The PDK used here is ASAP7 with modified .lib files: the timing, capacitance and power values were changed, while the .lef, .gds and wire RC files are unchanged. All results below are for the modified .lib, and differ from what the original PDK gives.

`src/rtl/fdiv_seq_ctrl.sv`:
```
// fdiv_seq_ctrl: multi-cycle IEEE-754 single divide sequencer; define FDIV_RNE_EN for round-to-nearest-even (default truncation)
module fdiv_seq_ctrl (
  input  logic        clk,
  input  logic        rst,
  input  logic        start,
  input  logic        flush,
  input  logic [31:0] op_a,
  input  logic [31:0] op_b,
  output logic        busy,
  output logic        done,
  output logic [31:0] result,
  output logic        flag_nv,
  output logic        flag_dz,
  output logic        flag_of,
  output logic        flag_uf,
  output logic        flag_nx
);
  localparam int ITERS = 26;
  localparam int BIAS = 127;
  typedef enum logic [2:0] {IDLE, CHECK, ITER, NORM, PACK} state_t;
  state_t state_q, state_d;
  logic [31:0] a_q, a_d, b_q, b_d, res_q, res_d;
  logic sign_q, sign_d, done_q, done_d, g_q, g_d, s_q, s_d;
  logic [25:0] r_q, r_d, q_q, q_d;
  logic [23:0] d_q, d_d;
  logic [22:0] mant_q, mant_d;
  logic [4:0] cnt_q, cnt_d, flg_q, flg_d;
  logic signed [9:0] e_q, e_d;
  logic [7:0] ea, eb;
  logic a_zero, b_zero, a_inf, b_inf, a_nan, b_nan, sgn, ge;
  logic [25:0] diff;
  logic signed [9:0] e_fin;
  logic [22:0] frac_fin;
  logic [31:0] ovf_res;
  assign ea = a_q[30:23];
  assign eb = b_q[30:23];
  assign a_zero = ea == 8'd0;
  assign b_zero = eb == 8'd0;
  assign a_inf = ea == 8'hFF && a_q[22:0] == 23'd0;
  assign b_inf = eb == 8'hFF && b_q[22:0] == 23'd0;
  assign a_nan = ea == 8'hFF && a_q[22:0] != 23'd0;
  assign b_nan = eb == 8'hFF && b_q[22:0] != 23'd0;
  assign sgn = a_q[31] ^ b_q[31];
  assign ge = r_q >= {2'b00, d_q};
  assign diff = r_q - {2'b00, d_q};
`ifdef FDIV_RNE_EN
  logic [24:0] rnd;
  assign rnd = {2'b01, mant_q} + {24'd0, g_q & (s_q | mant_q[0])};
  assign e_fin = rnd[24] ? e_q + 10'sd1 : e_q;
  assign frac_fin = rnd[24] ? rnd[23:1] : rnd[22:0];
  assign ovf_res = {sign_q, 8'hFF, 23'd0};
`else
  assign e_fin = e_q;
  assign frac_fin = mant_q;
  assign ovf_res = {sign_q, 8'hFE, 23'h7FFFFF};
`endif
  assign busy = state_q inside {ITER, NORM, PACK};
  assign done = done_q;
  assign result = res_q;
  assign {flag_nv, flag_dz, flag_of, flag_uf, flag_nx} = flg_q;
  // Next-state and datapath: screening, restoring divide, normalize, round and pack
  always_comb begin
    state_d = state_q;
    a_d = a_q;
    b_d = b_q;
    sign_d = sign_q;
    r_d = r_q;
    d_d = d_q;
    q_d = q_q;
    cnt_d = cnt_q;
    e_d = e_q;
    mant_d = mant_q;
    g_d = g_q;
    s_d = s_q;
    res_d = res_q;
    flg_d = flg_q;
    done_d = 1'b0;
    case (state_q)
      IDLE: if (start) begin
        a_d = op_a;
        b_d = op_b;
        flg_d = '0;
        state_d = CHECK;
      end
      CHECK: begin
        sign_d = sgn;
        state_d = IDLE;
        done_d = 1'b1;
        if (a_nan | b_nan | (a_zero & b_zero) | (a_inf & b_inf)) begin
          res_d = 32'h7FC00000;
          flg_d = 5'b10000;
        end else if (a_inf) res_d = {sgn, 8'hFF, 23'd0};
        else if (b_zero) begin
          res_d = {sgn, 8'hFF, 23'd0};
          flg_d = 5'b01000;
        end else if (a_zero | b_inf) res_d = {sgn, 31'd0};
        else begin
          done_d = 1'b0;
          r_d = {3'b001, a_q[22:0]};
          d_d = {1'b1, b_q[22:0]};
          q_d = '0;
          cnt_d = '0;
          e_d = $signed({2'b00, ea}) - $signed({2'b00, eb}) + 10'(BIAS);
          state_d = ITER;
        end
      end
      ITER: begin
        r_d = ge ? {diff[24:0], 1'b0} : {r_q[24:0], 1'b0};
        q_d = {q_q[24:0], ge};
        cnt_d = cnt_q + 5'd1;
        if (cnt_q == 5'(ITERS - 1)) state_d = NORM;
      end
      NORM: begin
        mant_d = q_q[25] ? q_q[24:2] : q_q[23:1];
        g_d = q_q[25] ? q_q[1] : q_q[0];
        s_d = (q_q[25] & q_q[0]) | (r_q != 26'd0);
        e_d = q_q[25] ? e_q : e_q - 10'sd1;
        state_d = PACK;
      end
      PACK: begin
        done_d = 1'b1;
        state_d = IDLE;
        res_d = e_fin >= 10'sd255 ? ovf_res : e_fin <= 10'sd0 ? {sign_q, 31'd0} : {sign_q, e_fin[7:0], frac_fin};
        flg_d = e_fin >= 10'sd255 ? 5'b00101 : e_fin <= 10'sd0 ? 5'b00011 : {4'b0000, g_q | s_q};
      end
      default: state_d = IDLE;
    endcase
    if (flush && state_q != IDLE) begin
      state_d = IDLE;
      done_d = 1'b0;
      res_d = res_q;
      flg_d = flg_q;
    end
  end
  // State and datapath registers, cleared asynchronously
  always_ff @(posedge clk or posedge rst) begin
    if (rst) begin
      state_q <= IDLE;
      a_q <= '0;
      b_q <= '0;
      sign_q <= 1'b0;
      r_q <= '0;
      d_q <= '0;
      q_q <= '0;
      cnt_q <= '0;
      e_q <= '0;
      mant_q <= '0;
      g_q <= 1'b0;
      s_q <= 1'b0;
      res_q <= '0;
      flg_q <= '0;
      done_q <= 1'b0;
    end else begin
      state_q <= state_d;
      a_q <= a_d;
      b_q <= b_d;
      sign_q <= sign_d;
      r_q <= r_d;
      d_q <= d_d;
      q_q <= q_d;
      cnt_q <= cnt_d;
      e_q <= e_d;
      mant_q <= mant_d;
      g_q <= g_d;
      s_q <= s_d;
      res_q <= res_d;
      flg_q <= flg_d;
      done_q <= done_d;
    end
  end
endmodule

```
`config.mk`:
```
export PLATFORM = asap7
export DESIGN_NAME = fdiv_seq_ctrl
export DESIGN_NICKNAME = d
export VERILOG_FILES = /design/src/rtl/fdiv_seq_ctrl.sv
export SDC_FILE = /design/constraint.sdc
export NUM_CORES = 1
export LEC_CHECK = 0
export ABC_AREA = 1
export BUFFER_PORTS_ARGS = -buffer_cell BUFx2_ASAP7_75t_R
export CORE_UTILIZATION = 41
export CORNER = WC
export CTS_BUF_LIST = BUFx8_ASAP7_75t_R
export DETAILED_ROUTE_END_ITERATION = 16
export SETUP_SLACK_MARGIN = 30.0
export SLEW_MARGIN = 20
export SYNTH_ARGS = -nofsm -noshare
export SYNTH_HDL_FRONTEND = slang
export SYNTH_SLANG_ARGS = --single-unit
export WC_NLDM_LIB_FILES = /design/modified/asap7sc7p5t_AO_RVT_SS_nldm_211120.lib /design/modified/asap7sc7p5t_INVBUF_RVT_SS_nldm_220122.lib /design/modified/asap7sc7p5t_OA_RVT_SS_nldm_211120.lib /design/modified/asap7sc7p5t_SIMPLE_RVT_SS_nldm_211120.lib /design/modified/asap7sc7p5t_SEQ_RVT_SS_nldm_220123.lib
```
`constraint.sdc`:
```
# times in ps, capacitances in fF
create_clock -name clk -period 730 [get_ports clk]
set_clock_uncertainty 15 [all_clocks]
set_input_delay 36.5 -clock clk [delete_from_list [all_inputs] [get_ports clk]]
set_output_delay 36.5 -clock clk [all_outputs]
set_load 5 [all_outputs]
```
`asap7_excerpts/config.mk`:
```
# Excerpt of asap7/config.mk
# The design's config.mk overrides what is set with ?=.
export DONT_USE_CELLS          = *x1p*_ASAP7* *xp*_ASAP7*
export DONT_USE_CELLS          += SDF* ICG*
export IO_PLACER_H             ?= M4
export IO_PLACER_V             ?= M5
export MIN_ROUTING_LAYER       ?= M2
export MIN_CLK_ROUTING_LAYER   ?= M4
export MAX_ROUTING_LAYER       ?= M7
```
`asap7_excerpts/tech.lef`:
```
# Excerpt of asap7/lef/asap7_tech_1x_201209.lef
LAYER M2
  TYPE ROUTING ;
  DIRECTION HORIZONTAL ;
  WIDTH 0.018 ;
  PITCH 0.045 0.036 ;
END M2
LAYER M3
  TYPE ROUTING ;
  DIRECTION VERTICAL ;
  PITCH 0.036 ;
  WIDTH 0.018 ;
END M3
LAYER M4
  TYPE ROUTING ;
  DIRECTION HORIZONTAL ;
  PITCH 0.048 ;
  WIDTH 0.024 ;
END M4
LAYER M5
  TYPE ROUTING ;
  DIRECTION VERTICAL ;
  PITCH 0.048 ;
  WIDTH 0.024 ;
END M5
LAYER M6
  TYPE ROUTING ;
  DIRECTION HORIZONTAL ;
  PITCH 0.064 ;
  WIDTH 0.032 ;
END M6
LAYER M7
  TYPE ROUTING ;
  DIRECTION VERTICAL ;
  PITCH 0.064 ;
  WIDTH 0.032 ;
  TYPE ROUTING ;
  DIRECTION VERTICAL ;
END M7
# Excerpt of asap7/lef/asap7sc7p5t_28_R_1x_220121a.lef
SITE asap7sc7p5t
  CLASS CORE ;
  SIZE 0.054 BY 0.270 ;
END asap7sc7p5t
```
`asap7_excerpts/setRC.tcl`:
```
# Excerpt of asap7/setRC.tcl
# Resistance in kohm and capacitance in fF, per um of wire. Final timing uses extracted values instead.
set_layer_rc -layer M2 -resistance 4.62311E-02 -capacitance 1.84542E-01
set_layer_rc -layer M3 -resistance 3.63251E-02 -capacitance 1.53955E-01
set_layer_rc -layer M4 -resistance 2.03083E-02 -capacitance 1.89434E-01
set_layer_rc -layer M5 -resistance 1.93005E-02 -capacitance 1.71593E-01
set_layer_rc -layer M6 -resistance 1.18619E-02 -capacitance 1.76146E-01
set_layer_rc -layer M7 -resistance 1.25311E-02 -capacitance 1.47030E-01
set_wire_rc -signal -resistance 3.23151E-02 -capacitance 1.73323E-01
set_wire_rc -clock -resistance 5.13971E-02 -capacitance 1.44549E-01
```
`asap7_excerpts/modified/cells.lib`:
```
/* modified .lib (not the original values) */
/* Excerpt of the modified library that the flow read. It holds, for a selection of cell families,
   the type with the most instances after synthesis of run 1. Some cells of the worst setup path
   after synthesis of run 1 are included. Delay tables are given for some arcs of that path, cut to
   the rows and columns near its slews and loads. Of an arc's conditions, only those that set its
   delay on the path are kept. Further tables are examples, with their first few index points only.
   Units and nominal conditions, the same in each file, are given once. Everything else is left out.
   */
/* /design/modified/asap7sc7p5t_AO_RVT_SS_nldm_211120.lib (modified) */
library (asap7sc7p5t_AO_RVT_SS_nldm_211120) {
  delay_model : table_lookup;
  capacitive_load_unit (1,ff);
  leakage_power_unit : "1pW";
  time_unit : "1ps";
  voltage_unit : "1V";
  input_threshold_pct_fall : 50;
  input_threshold_pct_rise : 50;
  nom_voltage : 0.63;
  output_threshold_pct_fall : 50;
  output_threshold_pct_rise : 50;
  slew_lower_threshold_pct_fall : 10;
  slew_lower_threshold_pct_rise : 10;
  slew_upper_threshold_pct_fall : 90;
  slew_upper_threshold_pct_rise : 90;
  lu_table_template (delay_template_7x7_x1) {
    variable_1 : input_net_transition;
    variable_2 : total_output_net_capacitance;
  }
  power_lut_template (power_template_7x7_x1) {
    variable_1 : input_transition_time;
    variable_2 : total_output_net_capacitance;
  }
  cell (AO21x1_ASAP7_75t_R) {
    area : 0.08748;
    leakage_power () {
      value : 1021.16;
    }
    pin (Y) {
      direction : output;
      function : "(A1 * A2) + (B)";
      internal_power () {
        related_pin : "B";
        when : "(!A1 * !A2)";
        rise_power (power_template_7x7_x1) {
          index_1 ("5, 10");
          index_2 ("0.72, 1.44");
          values ( \
            "0.0445864, 0.046049", \
            "0.0432949, 0.0448141" \
          );
        }
      }
    }
    pin (A1) {
      direction : input;
      capacitance : 0.509361;
    }
    pin (A2) {
      direction : input;
      capacitance : 0.522969;
    }
    pin (B) {
      direction : input;
      capacitance : 0.52385;
    }
  }
  cell (AOI21x1_ASAP7_75t_R) {
    area : 0.11664;
    pin (Y) {
      direction : output;
      function : "(!A1 * !B) + (!A2 * !B)";
      timing () {
        related_pin : "A2";
        timing_sense : negative_unate;
        timing_type : combinational;
        cell_rise (delay_template_7x7_x1) {
          index_1 ("10, 20, 40");
          index_2 ("0.36, 0.72");
          values ( \
            "8.76173, 10.2401", \
            "10.3471, 11.8579", \
            "12.5756, 14.3905" \
          );
        }
      }
    }
    pin (A1) {
      direction : input;
      capacitance : 1.01916;
    }
    pin (A2) {
      direction : input;
      capacitance : 0.876498;
    }
    pin (B) {
      direction : input;
      capacitance : 1.05569;
    }
  }
}
/* /design/modified/asap7sc7p5t_INVBUF_RVT_SS_nldm_220122.lib (modified) */
library (asap7sc7p5t_INVBUF_RVT_SS_nldm_211120) {
  lu_table_template (delay_template_7x7_x1) {
    variable_1 : input_net_transition;
    variable_2 : total_output_net_capacitance;
  }
  cell (BUFx12f_ASAP7_75t_R) {
    area : 0.26244;
    pin (Y) {
      direction : output;
      function : "A";
      timing () {
        related_pin : "A";
        timing_sense : positive_unate;
        timing_type : combinational;
        cell_rise (delay_template_7x7_x1) {
          index_1 ("5, 10, 20");
          index_2 ("5.76, 11.52");
          values ( \
            "12.3417, 14.6649", \
            "13.4643, 15.7882", \
            "15.6105, 17.9192" \
          );
        }
      }
    }
    pin (A) {
      direction : input;
      capacitance : 1.74063;
    }
  }
  cell (BUFx2_ASAP7_75t_R) {
    area : 0.0729;
    leakage_power () {
      value : 810.937;
    }
    pin (Y) {
      direction : output;
      function : "A";
    }
    pin (A) {
      direction : input;
      capacitance : 0.4052;
    }
  }
  cell (INVx1_ASAP7_75t_R) {
    area : 0.04374;
    leakage_power () {
      value : 367.722;
    }
    pin (Y) {
      direction : output;
      function : "!A";
      timing () {
        related_pin : "A";
        timing_sense : negative_unate;
        timing_type : combinational;
        cell_rise (delay_template_7x7_x1) {
          index_1 ("20, 40");
          index_2 ("1.44, 2.88");
          values ( \
            "14.2204, 20.8141", \
            "19.0466, 26.2031" \
          );
        }
      }
    }
    pin (A) {
      direction : input;
      capacitance : 0.625067;
    }
  }
}
/* /design/modified/asap7sc7p5t_OA_RVT_SS_nldm_211120.lib (modified) */
library (asap7sc7p5t_OA_RVT_SS_nldm_211120) {
  lu_table_template (delay_template_7x7_x1) {
    variable_1 : input_net_transition;
    variable_2 : total_output_net_capacitance;
  }
  cell (OA21x2_ASAP7_75t_R) {
    area : 0.10206;
    pin (Y) {
      direction : output;
      function : "(A1 * B) + (A2 * B)";
      timing () {
        related_pin : "A1";
        timing_sense : positive_unate;
        timing_type : combinational;
        cell_fall (delay_template_7x7_x1) {
          index_1 ("5, 10, 20");
          index_2 ("1.44, 2.88, 5.76");
          values ( \
            "20.7193, 23.7373, 28.6858", \
            "21.4278, 24.4441, 29.3946", \
            "22.736, 25.7612, 30.7084" \
          );
        }
      }
    }
    pin (A1) {
      direction : input;
      capacitance : 0.446314;
    }
    pin (A2) {
      direction : input;
      capacitance : 0.472344;
    }
    pin (B) {
      direction : input;
      capacitance : 0.462499;
    }
  }
  cell (OAI21x1_ASAP7_75t_R) {
    area : 0.11664;
    leakage_power () {
      value : 1221.89;
    }
    pin (Y) {
      direction : output;
      function : "(!A1 * !A2) + (!B)";
    }
    pin (A1) {
      direction : input;
      capacitance : 0.894569;
    }
    pin (A2) {
      direction : input;
      capacitance : 0.760699;
    }
    pin (B) {
      direction : input;
      capacitance : 1.01578;
    }
  }
}
/* /design/modified/asap7sc7p5t_SIMPLE_RVT_SS_nldm_211120.lib (modified) */
library (asap7sc7p5t_SIMPLE_RVT_SS_nldm_211120) {
  lu_table_template (delay_template_7x7_x1) {
    variable_1 : input_net_transition;
    variable_2 : total_output_net_capacitance;
  }
  power_lut_template (power_template_7x7_x1) {
    variable_1 : input_transition_time;
    variable_2 : total_output_net_capacitance;
  }
  cell (AND2x2_ASAP7_75t_R) {
    area : 0.08748;
    leakage_power () {
      value : 813.046;
    }
    pin (Y) {
      direction : output;
      function : "(A * B)";
      timing () {
        related_pin : "A";
        timing_sense : positive_unate;
        timing_type : combinational;
        cell_rise (delay_template_7x7_x1) {
          index_1 ("5, 10");
          index_2 ("1.44, 2.88");
          values ( \
            "24.0819, 28.9105", \
            "25.2954, 30.1217" \
          );
        }
      }
    }
    pin (A) {
      direction : input;
      capacitance : 0.451971;
    }
    pin (B) {
      direction : input;
      capacitance : 0.495292;
    }
  }
  cell (FAx1_ASAP7_75t_R) {
    area : 0.20412;
    pin (CON) {
      direction : output;
      function : "(!A * !B) + (!A * !CI) + (!B * !CI)";
      timing () {
        related_pin : "CI";
        timing_sense : negative_unate;
        timing_type : combinational;
        when : "(!A * B)";
        cell_rise (delay_template_7x7_x1) {
          index_1 ("10, 20");
          index_2 ("1.44, 2.88");
          values ( \
            "29.8966, 44.1901", \
            "31.9832, 46.3485" \
          );
        }
      }
    }
    pin (SN) {
      direction : output;
      function : "(A * B * !CI) + (A * !B * CI) + (!A * B * CI) + (!A * !B * !CI)";
    }
    pin (A) {
      direction : input;
      capacitance : 1.42921;
    }
    pin (B) {
      direction : input;
      capacitance : 1.5638;
    }
    pin (CI) {
      direction : input;
      capacitance : 1.18668;
    }
  }
  cell (MAJx2_ASAP7_75t_R) {
    area : 0.13122;
    leakage_power () {
      value : 1264.61;
    }
    pin (Y) {
      direction : output;
      function : "(A * B) + (A * C) + (B * C)";
    }
    pin (A) {
      direction : input;
      capacitance : 0.472498;
    }
    pin (B) {
      direction : input;
      capacitance : 0.889296;
    }
    pin (C) {
      direction : input;
      capacitance : 0.750228;
    }
  }
  cell (NAND2x1_ASAP7_75t_R) {
    area : 0.08748;
    leakage_power () {
      value : 591.542;
    }
    pin (Y) {
      direction : output;
      function : "(!A) + (!B)";
      timing () {
        related_pin : "A";
        timing_sense : negative_unate;
        timing_type : combinational;
        cell_rise (delay_template_7x7_x1) {
          index_1 ("5, 10, 20");
          index_2 ("0.72, 1.44");
          values ( \
            "9.51061, 12.5263", \
            "10.5553, 13.5968", \
            "12.803, 15.8261" \
          );
        }
      }
    }
    pin (A) {
      direction : input;
      capacitance : 1.05438;
    }
    pin (B) {
      direction : input;
      capacitance : 1.05387;
    }
  }
  cell (NOR2x1_ASAP7_75t_R) {
    area : 0.08748;
    leakage_power () {
      value : 757.417;
    }
    pin (Y) {
      direction : output;
      function : "(!A * !B)";
      timing () {
        related_pin : "B";
        timing_sense : negative_unate;
        timing_type : combinational;
        cell_fall (delay_template_7x7_x1) {
          index_1 ("20, 40");
          index_2 ("1.44, 2.88");
          values ( \
            "12.5327, 17.1654", \
            "16.7711, 22.0543" \
          );
        }
      }
      internal_power () {
        related_pin : "B";
        rise_power (power_template_7x7_x1) {
          index_1 ("5, 10, 20");
          index_2 ("0.72, 1.44, 2.88");
          values ( \
            "0.168319, 0.170769, 0.172114", \
            "0.163806, 0.166745, 0.169203", \
            "0.160166, 0.162556, 0.166226" \
          );
        }
      }
    }
    pin (A) {
      direction : input;
      capacitance : 1.00602;
    }
    pin (B) {
      direction : input;
      capacitance : 1.02255;
    }
  }
  cell (OR3x1_ASAP7_75t_R) {
    area : 0.08748;
    leakage_power () {
      value : 733.061;
    }
    pin (Y) {
      direction : output;
      function : "(A) + (B) + (C)";
      timing () {
        related_pin : "A";
        timing_sense : positive_unate;
        timing_type : combinational;
        cell_rise (delay_template_7x7_x1) {
          index_1 ("5, 10, 20");
          index_2 ("0.72, 1.44");
          values ( \
            "9.81791, 12.3051", \
            "10.708, 13.2074", \
            "12.483, 14.9692" \
          );
        }
      }
    }
    pin (A) {
      direction : input;
      capacitance : 0.516228;
    }
    pin (B) {
      direction : input;
      capacitance : 0.480249;
    }
    pin (C) {
      direction : input;
      capacitance : 0.480739;
    }
  }
  cell (TIEHIx1_ASAP7_75t_R) {
    area : 0.04374;
    leakage_power () {
      value : 0.496549;
    }
    pin (H) {
      direction : output;
      function : "1";
    }
  }
  cell (XOR2x2_ASAP7_75t_R) {
    area : 0.16038;
    leakage_power () {
      value : 1777.43;
    }
    pin (Y) {
      direction : output;
      function : "(A * !B) + (!A * B)";
      timing () {
        related_pin : "A";
        timing_sense : positive_unate;
        timing_type : combinational;
        when : "!B";
        cell_rise (delay_template_7x7_x1) {
          index_1 ("5, 10");
          index_2 ("1.44, 2.88");
          values ( \
            "23.3256, 27.6369", \
            "24.3541, 28.6562" \
          );
        }
      }
    }
    pin (A) {
      direction : input;
      capacitance : 0.965871;
    }
    pin (B) {
      direction : input;
      capacitance : 1.02732;
    }
  }
}
/* /design/modified/asap7sc7p5t_SEQ_RVT_SS_nldm_220123.lib (modified) */
library (asap7sc7p5t_SEQ_RVT_SS_nldm_220123) {
  lu_table_template (delay_template_7x7) {
    variable_1 : input_net_transition;
    variable_2 : total_output_net_capacitance;
  }
  power_lut_template (passive_power_template_7x1) {
    variable_1 : input_transition_time;
  }
  cell (DFFASRHQNx1_ASAP7_75t_R) {
    area : 0.37908;
    leakage_power () {
      value : 1801.98;
    }
    pin (QN) {
      direction : output;
      function : "IQN";
      timing () {
        related_pin : "CLK";
        timing_sense : non_unate;
        timing_type : rising_edge;
        cell_fall (delay_template_7x7) {
          index_1 ("5, 10");
          index_2 ("2.88, 5.76");
          values ( \
            "52.9859, 63.4664", \
            "53.9325, 64.4059" \
          );
        }
      }
    }
    pin (CLK) {
      direction : input;
      capacitance : 0.381904;
      internal_power () {
        when : "(!D * !RESETN * !SETN * !QN)";
        rise_power (passive_power_template_7x1) {
          index_1 ("5, 10");
          values ( \
            "0.186796, 0.185412" \
          );
        }
      }
    }
    pin (D) {
      direction : input;
      capacitance : 0.464474;
    }
    pin (RESETN) {
      direction : input;
      capacitance : 0.619542;
    }
    pin (SETN) {
      direction : input;
      capacitance : 0.903241;
    }
    ff (IQN,IQNN) {
      clear : "!SETN";
      clocked_on : "CLK";
      next_state : "!D";
      preset : "!RESETN";
    }
  }
}
```
Results with the modified .lib:
=== Use of the excerpt's cells after synthesis of run 1 ===
{| class="wikitable"
|+ Cells by type
! library cell !! count !! area (um^2)
|-
| DFFASRHQNx1 || 222 || 84.156
|-
| NOR2x1 || 203 || 17.758
|-
| INVx1 || 173 || 7.567
|-
| AO21x1 || 155 || 13.559
|-
| NAND2x1 || 113 || 9.885
|-
| OAI21x1 || 98 || 11.431
|-
| AOI21x1 || 97 || 11.314
|-
| OR3x1 || 46 || 4.024
|-
| BUFx2 || 43 || 3.135
|-
| OA21x2 || 38 || 3.878
|-
| AND2x2 || 30 || 2.624
|-
| XOR2x2 || 28 || 4.491
|-
| BUFx12f || 3 || 0.787
|-
| MAJx2 || 3 || 0.394
|-
| FAx1 || 1 || 0.204
|-
| TIEHIx1 || 1 || 0.044
|-
| other types (28) || 218 || 27.469
|-
| total || 1472 || 202.720
|}

=== Worst setup path after synthesis of run 1, arc by arc ===
No wires, ideal clock.

* Path kind: reg2reg
* Launch clock arrival: 0.0 ps

{| class="wikitable"
|+ Arc by arc
! library cell !! arc !! transitions !! input slew (ps) !! fanout !! load (fF) !! cell delay (ps)
|-
| DFFASRHQNx1 || CLK to QN || rise to fall || 0.0 || 4 || 3.49 || 54.3
|-
| INVx1 || A to Y || fall to rise || 33.6 || 2 || 1.48 || 17.7
|-
| NOR2x1 || B to Y || rise to fall || 21.4 || 2 || 1.71 || 13.7
|-
| FAx1 || CI to CON || fall to rise || 18.5 || 2 || 1.65 || 33.8
|-
| INVx1 || A to Y || rise to fall || 61.7 || 1 || 1.01 || 17.1
|-
| NOR2x1 || A to Y || fall to rise || 17.9 || 1 || 0.76 || 11.7
|-
| OAI21x1 || A2 to Y || rise to fall || 12.6 || 2 || 1.72 || 10.0
|-
| OAI21x1 || A2 to Y || fall to rise || 15.1 || 3 || 2.48 || 16.5
|-
| AOI21x1 || A2 to Y || rise to fall || 26.7 || 3 || 2.04 || 14.0
|-
| OA21x2 || A1 to Y || fall to fall || 18.2 || 2 || 1.72 || 23.1
|-
| OAI21x1 || A2 to Y || fall to rise || 11.0 || 2 || 1.65 || 12.9
|-
| BUFx6f || A to Y || rise to rise || 20.7 || 10 || 9.72 || 20.4
|-
| BUFx12f || A to Y || rise to rise || 17.2 || 10 || 7.86 || 15.9
|-
| OAI21x1 || A2 to Y || rise to fall || 9.8 || 1 || 0.87 || 7.4
|-
| AOI21x1 || A2 to Y || fall to rise || 11.6 || 1 || 0.46 || 9.4
|}

* Arrival time: 277.9 ps
* Data required time: 697.8 ps
* Slack: 419.9 ps

Results with the modified .lib:
==> impl_results.md, run 1 <==
* Status: finished clean
* # diodes at 0
* H-tree levels at 2
* Leading area contributor after synthesis: DFFASRHQNx1
* Max-slew violations at 0
* Via density per instance at 6.743
* Critical Path AT at around 460 ps
* Grt total ovfl at 0
* Worst-skew pair later-pin latency at around 63 ps
* First-pass GRT wire length at about 6600 µm
* Fin crit share at 57.54%
* Ys flop type: DFFASRHQNx1
* Vias at between 10000 and 15000
* CTS tree: built
* Post-synthesis sequential area ratio at approximately 42%
* Routed Antenna Nets at 0
* Die height at roughly 24 µm
* Port Buffers at about 110
* Cells after Synth at about 1500
* Detailed Route WL at between 4000 and 5000 µm
* Die X at 24.24 µm
* Placer Congestion at ~0.59
* Crit-path max FO at 25
* Dpl hpwl at between 2000 and 3000 µm
* Synth warn at 1
* WS Path Type: flop to flop
* Clock Sink Count at 222
* Final-stage net count at 1962
* Routed len/inst at just under 2 µm
* Top post-synthesis cells by count: DFFASRHQNx1, NOR2x1, INVx1
* CP most frequent cell: OAI21x1
* Crit path max-delay cell type: OAI21x1
* Setup WS post-layout at around 310 ps
* Max Root-Sink Buffers at 3
* Setup WS pre-CTS at 317.2 ps
* Post-synth top area share at roughly two fifths
* DRT iter0 DRCs at 330
* Period minus WS final at about 420 ps
* Largest net degree at the start of global routing at between 100 and 150
* Peak supply drop at 3.143 mV
* P_leak at between 1000 and 1500 nW
* GRT Util Overall at 8.584%
* Area added between synthesis and finish at 16.02%
* Starting Density at between 40% and 50%
* F_max at about 2400 MHz
* CP peak stage delay at around 110 ps
* Post-Route Setup TNS at 0 ps
* Worst path cell trace: NAND2x1, OR5x1, OR2x2, OAI21x1, NAND2x2, OAI21x1, BUFx3, OAI22x1
* Most common cell in the netlist: DFFASRHQNx1
* Final Setup Violations at 0
* Crit-path leading delay family: compound AO/OA/AOI/OAI gates
* Die area at roughly 590 µm²
* DRC at 0
* Synthesized cell area at ~200 µm²
* Placeable Area at ~490 µm²
* Hold crit path type: primary input to flop
* Count of final hold-check violations at 0
* Synth async-reset ratio at 100.0%
* Clk root buf: BUFx8
* Critical Path Sink Type: flop
* Worst Setup Start Kind: flop
* Worst Path Required at a little under 800 ps
* Final-layout fill cell count at about 2600
* CP Buf/Inv Count at 1
* RSZ-0062 raised after global routing: no
* Number of global-route vias before repair at 13000
* Power per standard cell area at 7648 mW/mm²
* Total power at about 1.8 mW
* Row cnt at between 80 and 90
* Max_cap viols at 0
* Synth cell types at 44
* Syn avg cell area at around 0.14 µm²
* 1st-pass router iterations at 4
* Fraction of layout cells with a size suffix above 1 at 23.76%
* Slew headroom at 21.62%
* #FFs+latches synth at 222
* I/O pin total at 107
* Clock transition at path regs at around 11 ps
* Num CTS Buffers at 35
* Area contributors post-synth: DFFASRHQNx1, NOR2x1, AO21x1, OAI21x1, AOI21x1
* Slew @ Worst Pin at approximately 250 ps
-- cells in the final DEF, fill, tap and decap left out, types with 2 or more instances in the layout --
| master | synthesis | layout |
|---|---|---|
| AO21x1 | 155 | 155 |
| INVx2 | 9 | 13 |
| AND3x1 | 14 | 14 |
| OR3x1 | 46 | 46 |
| XNOR2x2 | 20 | 20 |
| NOR2x1 | 203 | 203 |
| OR4x1 | 12 | 12 |
| OR4x2 | 2 | 2 |
| OA211x2 | 6 | 6 |
| OAI22x1 | 39 | 39 |
| BUFx6f | 11 | 4 |
| INVx1 | 173 | 181 |
| OR5x1 | 3 | 3 |
| AOI211x1 | 5 | 5 |
| BUFx3 | 18 | 10 |
| BUFx2 | 43 | 237 |
| NOR3x1 | 2 | 2 |
| NOR2x2 | 4 | 4 |
| AO22x1 | 2 | 2 |
| OAI21x1 | 98 | 98 |
| NAND2x1 | 113 | 113 |
| AND4x1 | 10 | 10 |
| MAJx2 | 3 | 3 |
| INVx3 | 1 | 3 |
| TIEHIx1 | 1 | 222 |
| NAND2x2 | 5 | 5 |
| XOR2x2 | 28 | 28 |
| AOI22x1 | 25 | 25 |
| OA21x2 | 38 | 38 |
| DFFASRHQNx1 | 222 | 222 |
| NAND3x1 | 3 | 3 |
| AND2x2 | 30 | 30 |
| BUFx8 | 0 | 41 |
| XNOR2x1 | 2 | 2 |
| AOI21x1 | 97 | 97 |
| OR2x2 | 7 | 7 |
-- per-layer routing --
layer / track usage (%) / routed length, µm / up-vias
M1: - / - / 5447
M2: 20.69 / 1671 / 7840
M3: 17.35 / 2031 / 598
M4: 2.047 / 299 / 107
M5: 1.909 / 99 / 0
M6: 0 / 0 / 0
M7: 0 / 0 / -
-- metrics by stage --
step / instances / util (%) / hold WS, ps / area, µm²
6_report: 2075 / 47.86 / 8.116 / 235.2
3_3_place_gp: 1887 / 44.26 / 24.54 / 217.5
5_1_grt: 2075 / 47.86 / 3.229 / 235.2
2_1_floorplan: 1693 / - / 18.35 / 212.4
3_5_place_dp: 1887 / 44.26 / 24.12 / 217.5
4_1_cts: 2073 / 47.80 / 4.165 / 234.9
-- layout make-up --
class / instances / area (µm²) / area share, %
multi-input combinational: 977 / 101.7 / 43.22
sequential: 222 / 84.16 / 35.78
timing repair buffer: 251 / 18.74 / 7.966
tie: 222 / 9.710 / 4.129
inverter: 184 / 8.296 / 3.527
clock buffer: 41 / 7.173 / 3.050
tap: 164 / 4.782 / 2.033
clock inverter: 14 / 0.6853 / 0.2914
-- sequential cells by signal, indices dropped and copies added, names as in the netlist --
register / cells
cnt_q: 5
r_q: 26
g_q: 1
flg_q: 5
b_q: 32
d_q: 24
s_q: 1
result: 32
q_q: 26
sign_q: 1
frac_fin: 23
e_fin: 10
state_q: 3
done: 1
a_q: 32
-- worst min-delay path: stages --
cell and delay, ps:
BUFx2 13, BUFx2 14, BUFx2 15, AO21x1 18
-- worst paths after layout --
path / slack, ps / start / cells past startpoint / to
worst max-delay path: 310 / a_q[9]$_DFFE_PP0P_ / 8 / q_q[18]$_DFFE_PP0P_
worst min-delay path: 8 / op_b[16] / 4 / b_q[16]$_DFFE_PP0P_
worst max register to register: 310 / a_q[9]$_DFFE_PP0P_ / 8 / q_q[18]$_DFFE_PP0P_
worst min register to register: 25 / cnt_q[4]$_DFFE_PP0P_ / 1 / cnt_q[4]$_DFFE_PP0P_
max in group asynchronous: 544 / rst / 3 / d_q[9]$_DFFE_PP0P_
min in group asynchronous: 12 / rst / 2 / done$_DFF_PP0_
-- power breakdown --
group | switching (mW) | leakage (nW) | internal, mW
combinational | 0.703 | 867 | 0.389
sequential | 0.130 | 222 | 0.369
clock | 0.0953 | 61.7 | 0.112
total | 0.928 | 1150 | 0.870
-- cell families (layout without fill, tap and decap cells) --
group,count (synthesis),count (layout),synth area share (%)
other cells,1,222,0.02158
simple gates,457,457,20.49
xor+xnor,50,50,3.970
buf+inv,272,490,8.321
compound gates,466,466,25.39
fa+ha+maj,4,4,0.2949
flops,222,222,41.51
-- what timing repair did --
item | CTS | global route
hold buffers | 131 | 0
endpoints found under the hold margin | 66 | 0
setup buffers | 0 | 0
gates resized for setup | 0 | 0
Note: power is estimated with default switching activity, not from simulation.
==> run 2, diff against run 1 <==
- ABC_AREA: 1 -> 0
- clock period: 730 -> 345 ps (I/O delays scaled with it)
Results with the modified .lib:
==> run 2 against run 1 <==
Net effect:
- the flow now finishes with violations (negative setup slack)
- register-to-register slack got worse by 370 ps
- critical path depth rose by 5
- first-iteration DRC count is 20% lower
- synthesized cell count fell by 8.8%
- critical path type unchanged
- critical endpoint is now r_q[3]$_DFFE_PP0P_
- largest power group unchanged
==> impl_results.md, run 2 <==
* Status: finished with violations
* Failing checks: negative setup slack
* Starting Density at 41.77% (+0.51 points)
* Worst Setup Start Kind: flop
* Worst path cell trace: INVx2, AND2x4, FAx1, MAJx2, MAJx2, AO21x2, NAND3x1, AND4x2, BUFx6f, OR3x1, XNOR2x2, AO32x1, AOI21x1
* Most frequent cells in the layout: BUFx2, BUFx3, DFFASRHQNx1, TIEHIx1, INVx1
* H-tree levels at 2 (unchanged)
* Reg-to-Reg Start: d_q[0]$_DFFE_PP0P_
* Period minus WS final at 405.0 ps (-15.03 ps)
* Power per standard cell area at 16330 mW/mm² (+110%)
* Commonest non-fill, non-tap cell in the layout: BUFx2
* Final-stage net count at 2175 (+11%)
* Cells after Synth at 1342 (-8.8%)
* Setup WS pre-CTS at -57.23 ps (-374.5 ps)
* Row cnt at 79 (-3.7%)
* Crit path max-delay cell type: AND4x2
* Final Setup Violations at 74 (+74)
* Num CTS Buffers at 34 (-2.9%)
* Area added between synthesis and finish at 37.99%
* Routed len/inst at 1.971 µm (-0.31%)
* Post-Route Setup TNS at -2199 ps (-2199 ps)
* Synth async-reset ratio at 100.0% (unchanged)
* Post-synthesis sequential area ratio at 43.73% (+2.2 points)
* CP peak stage delay at 54 ps (-61 ps)
* F_max at 2469 MHz (+3.7%)
* Die area at 560.0 µm² (-4.7%)
* Die height at 23.66 µm (-2.4%)
* Cell total after placement at 1968 (+4.3%)
* Ys flop type: DFFASRHQNx1
* Synth warn at 1 (unchanged)
* Synthesized cell area at 192.4 µm² (-5.1%)
* Placer Congestion at 0.6024 (+1.7%)
* Syn avg cell area at 0.1434 µm² (+4.1%)
* RSZ-0062 raised after global routing: yes
* Grt total ovfl at 0 (unchanged)
* Most common cell in the netlist: DFFASRHQNx1
* CP most frequent cell: MAJx2
* Count of final hold-check violations at 0 (unchanged)
* WS Path Type: flop to flop
* Worst-skew pair later-pin latency at 63 ps (about the same)
* Max Root-Sink Buffers at 3 (unchanged)
* Vias at 15010 (+7.3%)
* Top post-synthesis cells by count: DFFASRHQNx1, INVx1, OA21x2
* Hold Path Sink: b_q[0]$_DFFE_PP0P_
* Total power at 4.336 mW (+140%)
* Number of global-route vias before repair at 13800 (+6.1%)
* Detailed Route WL at 4507 µm (+9.9%)
* Via density per instance at 6.564 (-2.7%)
* 1st-pass router iterations at 4 (unchanged)
* Leading area contributor after synthesis: DFFASRHQNx1
* Hold crit path type: primary input to flop
* Peak supply drop at 5.529 mV (+76%)
* Crit-path leading delay family: simple AND/OR/NAND/NOR gates
* Area contributors post-synth: DFFASRHQNx1, OA21x2, NAND2x1, AO21x1, OAI21x1
* Largest net degree at the start of global routing at 68 (-41%)
* Worst r2r dst: r_q[3]$_DFFE_PP0P_
* Hold_ws at 3.853 ps (-4.263 ps)
* Worst Path Required at 375 ps (-394 ps)
* # diodes at 0 (unchanged)
* Fin crit share at 117.4% (+60 points)
* Die X at 23.66 µm (-2.4%)
* FF-to-FF path depth at 13 (+5)
* Post-synth top area share at 43.73% (+2.2 points)
* DRT iter0 DRCs at 265 (-20%)
* Clk root buf: BUFx8
* First-pass GRT wire length at 7034 µm (+6.5%)
* Fraction of layout cells with a size suffix above 1 at 48.47% (+25 points)
* GRT Util Overall at 9.643% (+1.1 points)
* Final Util at 57.63% (+9.8 points)
* WHS Path Cells at 5 (+1)
* Critical Path Sink Type: flop
* Max-slew violations at 0 (unchanged)
* Port Buffers at 106 (unchanged)
* DRC at 0 (unchanged)
* Routed Antenna Nets at 0 (unchanged)
* Setup WS post-layout at -59.98 ps (-370.0 ps)
* CTS tree: built
* Max_cap viols at 0 (unchanged)
* Placeable Area at 460.7 µm² (-6.2%)
* I/O pin total at 107 (unchanged)
* Reg2reg setup slack at -60 ps (-370 ps)
* Critical Path AT at 435 ps (-24 ps)
* Crit-path max FO at 3 (-88%)
* Design area at 265.5 µm² (+13%)
* Dpl hpwl at 3170 µm (+7.1%)
* P_leak at 1490 nW (+29%)
* Slew headroom at 45.93% (+24 points)
* #FFs+latches synth at 222 (unchanged)
* Synth cell types at 43 (-2.3%)
* Clock transition at path regs at 12 ps (about the same)
* Slew @ Worst Pin at 173.0 ps (-77.80 ps)
* Worst Min Path Start: op_b[0]
* Clock Sink Count at 222 (unchanged)
* Final std cells w/o fill at 2287 (+10%)
* CP Buf/Inv Count at 2 (+1)
* Area after DPL at 230.0 µm² (+5.7%)
run 2: cell types whose count changed after synthesis, sizes merged, moves of 34 or more:
cell,delta
XNOR2,+42
NOR2,-182
AO21,-66
AOI21,-60
OAI21,-38
AND2,+42
OAI22,-35
OA21,+94
INV,-45
OA211,+34
run 2: routing by layer:
| layer | up-vias | global-route usage (%) | routed length, µm |
|---|---|---|---|
| M1 | 5802 | - | - |
| M2 | 8336 | 23.07 | 1718 |
| M3 | 774 | 19.82 | 2268 |
| M4 | 100 | 1.943 | 388 |
| M5 | 0 | 2.357 | 131 |
| M6 | 0 | 0 | 0 |
| M7 | - | 0 | 0 |
run 2: worst register-to-register path: cells and delay by family, from the launching register on:
kind,cells,stage delay [ps]
and+or+nand+nor,4,106
DFF,1,49
AOI/OAI and AO/OA,3,65
xor gates and xnor gates,1,36
adders and majority gates,3,87
buffers and inverters,2,30
run 2: timing repair:
item	4_1_cts	5_1_grt
resized for setup	59	68
setup buffers	15	14
endpoints found under the hold margin	115	8
cloned	4	7
hold buffers	212	8
endpoints found under the setup margin	119	129
pin swaps	52	49
run 2: area by class of cell:
class	instances	area, µm²
Clock buffer	48	8.398
Sequential cell	222	84.16
Inverter	139	6.357
Multi-Input combinational cell	873	96.55
Tie cell	222	9.710
Fill cell	2358	195.2
Tap cell	158	4.607
Clock inverter	11	0.5249
Timing Repair Buffer	614	55.23
run 2: power by group:
part / internal (mW) / switching (mW)
clock network: 0.275 / 0.203
registers: 0.790 / 0.170
logic: 1.46 / 1.44
run 2: worst max path at each step:
stage                             from                  end  slack [ps]  cells after the start
floorplan           d_q[0]$_DFFE_PP0P_  r_q[23]$_DFFE_PP0P_         -69                     13
global placement    d_q[0]$_DFFE_PP0P_   r_q[3]$_DFFE_PP0P_         -54                     13
detailed placement  d_q[0]$_DFFE_PP0P_   r_q[3]$_DFFE_PP0P_         -57                     13
CTS                 d_q[0]$_DFFE_PP0P_   r_q[3]$_DFFE_PP0P_         -58                     13
global route        d_q[0]$_DFFE_PP0P_  r_q[15]$_DFFE_PP0P_         -70                     13
finish              d_q[0]$_DFFE_PP0P_   r_q[3]$_DFFE_PP0P_         -60                     13
run 2: logic make-up (layout without fill, tap and decap cells):
group	after synthesis	count (layout)	synth area share, %
buffers and inverters	246	812	7.531
xor gates and xnor gates	75	75	6.448
AOI/OAI and AO/OA	409	409	23.15
and+or+nand+nor	370	370	17.78
other	1	222	0.02273
DFF	222	222	43.73
adders and majority gates	19	19	1.334
==> run 3, diff against run 2 <==
- CORE_ASPECT_RATIO: default -> 0.5
- SETUP_SLACK_MARGIN: 30.0 -> default
Results with the modified .lib:
==> run 3 against run 2 <==
Net effect:
- the flow still finishes with violations (negative setup slack)
- fmax up 1.9%
- die area up 0.94%
- register-to-register slack better by 7 ps
- power down 4.8%
- sequential share of layout area up 0.75 points
- worst hold slack worse by 0.69 ps
- critical path depth unchanged
- setup slack better by 7.5 ps
==> impl_results.md, run 3 (synthesis gave the netlist of run 2 again) <==
* WL M4 at 365 µm (-5.9%)
* P_leak at 1389 nW (-6.7%)
* Detailed Route WL at 4572 µm (+1.4%)
* WS Path Type: flop to flop
* Grt total ovfl at 0 (unchanged)
* Final-stage net count at 2185 (+0.46%)
* DRT iter0 DRCs at 390 (+47%)
* Worst Path Required at 379 ps (+3 ps)
* Routed Antenna Nets at 0 (unchanged)
* Crit path max-delay cell type: AND4x2
* Clk root buf: BUFx8
* Crit-path max FO at 9 (+6)
* Max-slew violations at 0 (unchanged)
* Peak supply drop at 5.883 mV (+6.4%)
* Worst r2r dst: r_q[14]$_DFFE_PP0P_
* Total power at 4.129 mW (-4.8%)
* Reg-to-Reg Start: d_q[0]$_DFFE_PP0P_
* Vias at 15340 (+2.2%)
* GRT Util Overall at 9.616% (-0.028 points)
* Dpl hpwl at 3245 µm (+2.3%)
* Status: finished with violations
* Final Setup Violations at 56 (-24%)
* F_max at 2516 MHz (+1.9%)
* CP peak stage delay at 54 ps (about the same)
* Worst path cell trace: INVx2, AND2x4, FAx1, MAJx2, MAJx2, AO21x2, NAND3x1, AND4x2, NOR2x2, BUFx6f, AND2x2, XNOR2x1, AO21x1
* Period minus WS final at 397.5 ps (-7.499 ps)
* Crit path to: r_q[14]$_DFFE_PP0P_
* Die height at 17.32 µm (-27%)
* Setup WS post-layout at -52.48 ps (+7.499 ps)
* Number of global-route vias before repair at 14500 (+5.1%)
* Slew headroom at 50.73% (+4.8 points)
* Die area at 565.2 µm² (+0.94%)
* Clock transition at path regs at 12 ps (about the same)
* Slew @ Worst Pin at 157.7 ps (-15.35 ps)
* FF-to-FF path depth at 13 (unchanged)
* CP most frequent cell: MAJx2
* Reg2reg setup slack at -52 ps (+7 ps)
* Area added between synthesis and finish at 34.79%
* Max_cap viols at 0 (unchanged)
* Hold_ws at 3.161 ps (-0.6916 ps)
* Starting Density at 41.64% (-0.13 points)
* Largest net degree at the start of global routing at 75 (+10%)
* M2 WL at 1721 µm (+0.17%)
* DRC at 0 (unchanged)
* # diodes at 0 (unchanged)
* I/O pin total at 107 (unchanged)
* Num CTS Buffers at 29 (-15%)
* Commonest non-fill, non-tap cell in the layout: BUFx2
* Worst-skew pair later-pin latency at 66 ps (+3 ps)
* Max Root-Sink Buffers at 3 (unchanged)
* CTS tree: built
* DR WL M3 at 2356 µm (+3.9%)
* Fin crit share at 115.2% (-2.2 points)
* First-pass GRT wire length at 7200 µm (+2.4%)
* Critical Path Sink Type: flop
* Die X at 32.64 µm (+38%)
* Port Buffers at 106 (unchanged)
* Launch point of the worst path: d_q[0]$_DFFE_PP0P_
* Via density per instance at 6.730 (+2.5%)
* Power per standard cell area at 15920 mW/mm² (-2.5%)
* Routed len/inst at 2.006 µm (+1.8%)
* Most frequent cells in the layout: BUFx2, BUFx3, DFFASRHQNx1, TIEHIx1, INVx1
* Placer Congestion at 0.5764 (-4.3%)
* Hold crit path type: primary input to flop
* Failing checks: negative setup slack
* Critical Path AT at 431 ps (-4 ps)
* H-tree levels at 1 (-1)
* Fraction of layout cells with a size suffix above 1 at 48.18% (-0.30 points)
* RSZ-0062 raised after global routing: yes
* Clock Sink Count at 222 (unchanged)
* Count of final hold-check violations at 0 (unchanged)
* Row cnt at 56 (-29%)
* Worst Setup Start Kind: flop
* Placeable Area at 462.1 µm² (+0.30%)
* 1st-pass router iterations at 4 (unchanged)
==> run 3: how the worst min path moves through the flow <==
stage                          from                     end  slack (ps)  cells after the start
3_5_place_dp                  flush  state_q[2]$_DFFE_PP0P_          24                      2
5_1_grt                    op_b[30]     b_q[30]$_DFFE_PP0P_        0.08                      5
3_3_place_gp   flg_q[4]$_DFFE_PP0P_    flg_q[4]$_DFFE_PP0P_          25                      1
6_report                      flush    flg_q[4]$_DFFE_PP0P_           3                      6
2_1_floorplan                 flush  state_q[2]$_DFFE_PP0P_        -0.7                      1
4_1_cts                    op_b[25]     b_q[25]$_DFFE_PP0P_        0.03                      5
==> run 3: repair_timing <==
action,CTS,global route
gates cloned,4,1
endpoints found under the setup margin,77,73
setup buffers,11,14
hold endpoints to repair,143,10
resized for setup,34,16
hold buffers,250,10
pin swaps,41,28
==> run 3: routing by layer <==
| metal | global-route usage, % | up-vias | share of wire (%) |
|---|---|---|---|
| M3 | 20.74 | 782 | 52 |
| M1 | - | 5823 | - |
| M4 | 1.641 | 137 | 8.0 |
| M5 | 1.628 | 2 | 2.8 |
| M7 | 0 | - | 0.022 |
| M2 | 22.71 | 8592 | 38 |
| M6 | 0 | 2 | 0 |
==> run 3: report_power, final <==
group,total [mW],internal [mW],switching [mW]
combinational,2.75,1.35,1.40
sequential,0.959,0.789,0.170
clock,0.421,0.215,0.206
==> run 3: critical path, delay by kind of cell, from the launching register on <==
family,cells,cell delay [ps]
buf+inv,2,33
simple gates,5,141
fa+ha+maj,3,86
xor+xnor,1,12
compound gates,2,43
flops,1,49
==> run 3: final cells by class <==
type,count,area [µm²]
Fill cell,2398,202.8
Multi-Input combinational cell,873,95.78
Sequential cell,222,84.16
Timing Repair Buffer,628,51.95
Tie cell,222,9.710
Clock buffer,37,6.474
Inverter,139,6.255
Tap cell,141,4.112
Clock inverter,16,0.8456
Timing Repair inverter,1,0.08748
==> run 3: metrics by stage <==
stage	instances	utilization, %	TNS, ps	setup slack [ps]	cell area [µm²]
CTS	2260	55.65	-1187	-51.21	257.2
finish	2279	56.12	-1309	-52.48	259.4
floorplan	1563	-	-1287	-68.98	203.1
detailed placement	1945	49.45	-1783	-52.54	228.5
global route	2279	56.12	-1814	-60.82	259.4
global placement	1945	49.45	-1690	-52.04	228.5
